===== config.mk =====
export PLATFORM = asap7
export DESIGN_NAME = dmem_io
export DESIGN_NICKNAME = d
export VERILOG_FILES = /design/src/rtl/dmem_io.sv
export SDC_FILE = /design/constraint.sdc
export NUM_CORES = 2
export LEC_CHECK = 0
export BUFFER_PORTS_ARGS = -buffer_cell BUFx4_ASAP7_75t_R
export CORE_AREA = 1 1 75.6 75.8
export CORNER = WC
export DETAILED_ROUTE_END_ITERATION = 7
export DIE_AREA = 0 0 76.6 76.8
export GPL_TIMING_DRIVEN = 0
export PLACE_DENSITY = 0.49
export SLEW_MARGIN = 10
export SYNTH_ARGS = -nofsm -noshare
export SYNTH_HDL_FRONTEND = slang
export SYNTH_SLANG_ARGS = --single-unit

===== constraint.sdc =====
# times in ps, capacitances in fF
create_clock -name clk -period 820 [get_ports clk]
set_clock_uncertainty 15 [all_clocks]
set_input_delay 0 -clock clk [delete_from_list [all_inputs] [get_ports clk]]
set_output_delay 0 -clock clk [all_outputs]
set_load 3 [all_outputs]

===== src/rtl/dmem_io.sv =====
// Memory-mapped data port for a small core: 64-word RAM, LED register,
// free-running cycle counter and a 4-deep byte FIFO feeding a TX sink.
module dmem_io (
  input  logic        clk,
  input  logic        reset,
  input  logic        memwrite,
  input  logic [31:0] aluout,
  input  logic [31:0] writedata,
  output logic [31:0] readdata,
  output logic [7:0]  led,
  output logic [7:0]  tx_data,
  output logic        tx_valid,
  input  logic        tx_ready
);

  // Word addresses (byte address >> 2) of the I/O registers.
  localparam logic [29:0] W_LED    = 30'h3FFF_C000;
  localparam logic [29:0] W_CYCLE  = 30'h3FFF_C001;
  localparam logic [29:0] W_TXDATA = 30'h3FFF_C002;
  localparam logic [29:0] W_TXSTAT = 30'h3FFF_C003;

  logic [31:0] ram [64];
  logic [7:0]  fifo [4];
  logic [31:0] cycle;
  logic [1:0]  wptr, rptr;
  logic [2:0]  count;

  logic [29:0] word;
  logic        sel_ram, sel_led, sel_cycle, sel_txdata, sel_txstat;
  logic        push, pop;
  logic        addr_lsb_unused;

  assign word            = aluout[31:2];
  assign addr_lsb_unused = ^aluout[1:0];
  assign sel_ram         = (aluout[31:8] == 24'h0);
  assign sel_led         = (word == W_LED);
  assign sel_cycle       = (word == W_CYCLE);
  assign sel_txdata      = (word == W_TXDATA);
  assign sel_txstat      = (word == W_TXSTAT);

  // TX handshake: a byte transfers on a rising clk where tx_valid && tx_ready;
  // tx_data holds the FIFO head and cannot change while tx_valid && !tx_ready.
  assign tx_valid = (count != 3'd0);
  assign tx_data  = fifo[rptr];
  assign pop      = tx_valid && tx_ready;
  // A full FIFO still accepts a byte when the head leaves on the same edge.
  assign push     = memwrite && sel_txdata && ((count != 3'd4) || pop);

  // Storage arrays carry no reset; only the pointers/count define content.
  always_ff @(posedge clk) begin
    if (memwrite && sel_ram) ram[aluout[7:2]] <= writedata;
    if (push) fifo[wptr] <= writedata[7:0];
  end

  always_ff @(posedge clk or negedge reset) begin
    if (!reset) begin
      led   <= 8'h00;
      cycle <= 32'h0;
      wptr  <= 2'd0;
      rptr  <= 2'd0;
      count <= 3'd0;
    end else begin
      if (memwrite && sel_led) led <= writedata[7:0];
      if (memwrite && sel_cycle) cycle <= writedata;
      else                       cycle <= cycle + 32'd1;
      if (push) wptr <= wptr + 2'd1;
      if (pop)  rptr <= rptr + 2'd1;
      case ({push, pop})
        2'b10:   count <= count + 3'd1;
        2'b01:   count <= count - 3'd1;
        default: count <= count;
      endcase
    end
  end

  always_comb begin
    readdata = 32'h0;
    if (sel_ram)         readdata = ram[aluout[7:2]];
    else if (sel_led)    readdata = {24'h0, led};
    else if (sel_cycle)  readdata = cycle;
    else if (sel_txstat) readdata = {27'h0, count, (count == 3'd0), (count == 3'd4)};
  end

endmodule


Yosys cells after proc, flatten, opt, wreduce, memory -nomap -nowiden --
Memories as Yosys holds them, arrays and structs flattened. Index checks and enable logic that the tools add are counted.
Cells by class: $add $sub $neg 5, equal/unequal tests 8, multiplexer cells 10, reduce and logical (&&, ||, !) cells 11
Operator list (number):
- 32-bit 2-to-1 mux | 4
- 30-bit == test (second input constant) | 4
- 32-bit by 1-bit adder with 32-bit output (second input constant) | 1
- 24-bit zero test | 1
- 1-bit logical AND | 6
- 3-bit case mux with 2 select lines | 1
- 5-bit 2-to-1 mux | 1
- 2-bit by 1-bit adder with 2-bit output (second input constant) | 2
- 1-bit 2-to-1 mux | 4
- 3-bit by 1-bit adder with 3-bit output (second input constant) | 1
- 3-bit == test (second input constant) | 1
- 3-bit zero test | 1
- 3-bit != test (second input constant) | 1
- 3-bit nonzero test | 1
- 3-bit by 1-bit subtractor with 3-bit output (second input constant) | 1
- 2-bit by 1-bit == test with 1-bit output (second input constant) | 1
- 2-bit == test (second input constant) | 1
- 2-bit nonzero test | 1
- 1-bit logical OR | 1
Word-level totals: bits in registers 47, bits in writable memories 2080, word-level logic and storage cells 41, memories kept 2
Memories:
- ram | depth 64, width 32, read ports 1, clocked after Yosys merged registers in 0, write ports 1, RTL line 22 | logic [31:0] ram [64];
- fifo | depth 4, width 8, read ports 1, clocked after Yosys merged registers in 0, write ports 1, RTL line 23 | logic [7:0] fifo [4];

Logic depth before layout (Yosys ltp) --
depth in word-level cells 6, mapped depth 11

Least setup slack after synthesis --
No wires, ideal clock.
path type flip-flop to flip-flop, start point register cycle[0], end point register cycle[31], setup time 10.6 ps, data arrival time 575.1 ps, setup slack 219.4 ps, cell stages (with the launch flop) 10, buffers on the path 3, cells stage by stage DFFASRHQNx1 -> OR5x2 -> OR3x1 -> BUFx6f -> OR3x1 -> BUFx6f -> OR3x1 -> OR4x1 -> OA211x2 -> BUFx6f
On the way: word-level cells in the longest chain between the ends 2
RTL lines:
- start: declaration | RTL line 24 | logic [31:0] cycle;
- start signal: assignment | RTL line 64 | if (memwrite && sel_cycle) cycle <= writedata;
- start signal: assignment | RTL line 65 | else cycle <= cycle + 32'd1;
- 32-bit by 1-bit adder with 32-bit output | RTL line 65
- 32-bit 2-to-1 mux | RTL line 64
No other way between the ends. A chain may end at the register's enable or synchronous reset.

Worst setup path after layout --
start point input port aluout[4], end point output port readdata[17]
On the way: word-level cells in the longest chain between the ends 4, elaborated cells on any way between the ends 6, those cells by class eq/ne: 2; mux: 3; memory: 1
RTL lines:
- start: declaration | RTL line 7 | input logic [31:0] aluout,
- branches (longest 3 deep; another with memory read 64 x 32 bit)
- 32-bit 2-to-1 mux (*) | RTL line 78 | if (sel_ram) readdata = ram[aluout[7:2]];
- end: declaration | RTL line 9 | output logic [31:0] readdata,
Mark *: on every way between the ends.

==> results.json <==
{
  "drt_first_iter_violations": 3535,
  "core_um2": 5557,
  "cts.sinks": 2127,
  "setup_viol": 31,
  "worst-r2r-cell-count": 9,
  "max_freq_mhz": 1118,
  "max_cap_violations": 0,
  "violations": "max-slew violations, negative setup slack",
  "syn-cell-area_um2": 1385,
  "final_cell_mix": "AO21x1, DFFHQNx1, NOR2x1",
  "slew_violations": 3,
  "ant_nets": 0,
  "m2_length_um": 26630,
  "fin_nets": 10990,
  "dr_wl_m4_um": 17580,
  "ioPinCount": 117,
  "cp-startpoint": "aluout[4]",
  "fp.dieArea_um2": 5883,
  "setup_ws_ps": -74.23,
  "routed-wl-m3_um": 37200,
  "synthXorXnorAreaFrac": 0.002315,
  "criticalPathCategory": "in -> out",
  "cts_max_path_buffers": 4,
  "vias_per_cell": 10.90,
  "min_period_over_period": 1.091,
  "grt_pass1_vias": 90820,
  "multi_input_area_um2": 664.2,
  "max-slew-margin-rel": -0.01440,
  "cp.required_ps": 805,
  "finalNonFillerCells": 11850,
  "synth_comb_area_leader": "compound AO/OA/AOI/OAI gates",
  "rrSetupSlack_ps": 179,
  "vias": 129100,
  "fp.dieW_um": 76.60,
  "place_congestion": 0.7533,
  "worst_pin_slew_ps": 324.6,
  "grt_remaining_overflow": 0,
  "dpl.hpwl_um": 59130,
  "max-vdd-ir-drop_uv": 1866,
  "timing.rr.end": "cycle[31]$_DFF_PN0_",
  "grt_start_max_net_pins": 48,
  "syn2layout_area_growth_pct": 10.25,
  "drive_gt1_frac": 0.2672,
  "wl_per_cell_um": 7.452,
  "antenna_cells": 0,
  "cts_tree": "done",
  "fill_cells": 24580,
  "dr.pass1.iters": 8,
  "io_buffer_count": 80,
  "power_density_nw_per_um2": 3662,
  "drc": 0,
  "synth_area_per_cell_um2": 0.1342,
  "worstPathMaxFanout": 10,
  "rows": 276,
  "synth-simple-area-share": 0.2063,
  "timing.rr.start": "cycle[0]$_DFF_PN0_",
  "path_clk_slew_ps": 23,
  "cts_buffers": 134,
  "run_status": "finished, violations left",
  "critPathArrivalTime_ps": 879,
  "wirelength_um": 88270,
  "cp-endpoint": "readdata[17]",
  "root_buffer": "BUFx16f",
  "async_reset_ff_frac": 0.02210,
  "yosys_warnings": 1,
  "numPlacedInstances": 11290,
  "dp_slack_ps": -232.2,
  "seq_area_um2": 624.3,
  "ys_types": 49,
  "grt_pass1_wl_um": 104300,
  "hold_viol_final": 0,
  "power.static_leakage_nw": 20190,
  "syn_inst": 10320,
  "synthAdderAreaFrac": 0,
  "ys_seq_elements": 2127,
  "clk_latency_ps": 172,
  "start_util": 0.2493,
  "worst_setup_path_end_kind": "output port",
  "layout_commonest_cell": "AO21x1",
  "period_minus_slack_ps": 894.2,
  "grt.total_usage": 0.1702,
  "htree_num_levels": 4,
  "synth_compound_area_frac": 0.2701,
  "holdCritPathClass": "in -> reg",
  "die_h_um": 76.80,
  "synth_ff_type": "DFFHQNx1",
  "ys_seq_area_frac": 0.4507,
  "rsz0062_at_grt": "yes",
  "cp-start-kind": "input pin"
}
-- how the worst min path moves through the flow --
stage | start | end | slack (ps) | cells after the start
after floorplan | reset | count[0]$_DFFE_PN0P_ | -43 | 0
after global routing | writedata[24] | ram[63][24]$_DFFE_PP_ | 23 | 6
after CTS | writedata[24] | ram[53][24]$_DFFE_PP_ | 0.7 | 9
after detailed placement | reset | wptr[0]$_DFFE_PN0P_ | 31 | 1
after global placement | reset | wptr[0]$_DFFE_PN0P_ | 31 | 1
final | writedata[4] | ram[0][4]$_DFFE_PP_ | 30 | 6
-- cell usage after synthesis, types with 35 or more instances --
library cell  number  area share
NOR2x1          2003        0.13
DFFASRHQNx1       47       0.013
OR4x1             90      0.0066
AND2x2           281       0.018
BUFx3            109      0.0069
BUFx4f            59      0.0050
OA33x2            40      0.0042
OR2x2            114      0.0072
BUFx2            870       0.046
AO22x1            35      0.0033
AOI21x1           35      0.0029
AND4x1            36      0.0027
AO32x1            64      0.0054
OA21x2           236       0.017
OR3x1            150      0.0095
BUFx6f            41      0.0043
OAI22x1          218       0.023
AO222x2           44      0.0056
OA22x2           161       0.017
OA222x2           75      0.0095
DFFHQNx1        2080        0.44
OA211x2          179       0.015
INVx1            269      0.0085
AO21x1          2252        0.14
AO221x1           74      0.0078
AND3x1           108      0.0068
NAND2x1          420       0.027
OAI21x1          130       0.011
-- registers in the layout, indices dropped and copies added, names as in the netlist --
| name | count |
|---|---|
| count | 3 |
| cycle | 32 |
| fifo | 32 |
| led | 8 |
| ram | 2048 |
| rptr | 2 |
| wptr | 2 |
-- power breakdown --
part	total, mW	switching, mW	internal [mW]	leakage, nW
Clock	2.49	0.988	1.50	1580
Sequential	2.41	0.00345	2.40	7030
Combinational	0.693	0.474	0.207	11600
-- area by class of cell --
type / count / share of cell area
multi-input combinational: 6844 / 0.4349
clock buffer: 211 / 0.04578
sequential: 2127 / 0.4088
timing repair buffer: 418 / 0.02245
clock inverter: 23 / 0.002253
tap: 830 / 0.01585
buffer: 1075 / 0.06091
inverter: 270 / 0.007752
tie: 47 / 0.001346
-- cells by family after synthesis --
| group | count (synthesis) |
|---|---|
| other | 1 |
| DFF | 2127 |
| xor gates and xnor gates | 20 |
| AOI/OAI and AO/OA | 3592 |
| buffers and inverters | 1350 |
| and+or+nand+nor | 3232 |
-- worst max-delay path: stages --
cell	delay, ps
BUFx4	38
INVx1	21
BUFx2	99
BUFx2	137
BUFx2	151
AO21x1	63
OA211x2	46
AOI21x1	35
OR4x1	113
AO22x1	63
BUFx4	46
-- stage by stage --
stage	hold WS, ps	setup TNS, ps	total power [mW]	util	instance area [um2]
final	30.08	-1326	5.594	0.2748	1527
after global routing	22.84	-32.75	5.585	0.2748	1527
after CTS	0.6807	-23.15	5.494	0.2743	1524
after detailed placement	30.81	-5458	3.101	0.2558	1422
after global placement	31.27	-6276	3.100	0.2555	1420
after floorplan	-43.25	0	2.803	-	1387
-- timing repair --
item	4_1_cts	5_1_grt
setup endpoints to repair	32	28
hold endpoints to repair	2105	0
setup buffers	3	6
hold buffers	316	0
pin swaps	4	4
-- metal layers --
metal  vias to the layer above  share of wire  track usage
M7                           -       0.000091            0
M6                          11         0.0035     0.001749
M5                         231          0.074      0.07602
M4                        2700           0.20       0.1375
M3                       15700           0.42       0.3077
M2                       73950           0.30       0.3239
M1                       36460              -            -
Note: power is estimated with default switching activity, not from simulation.
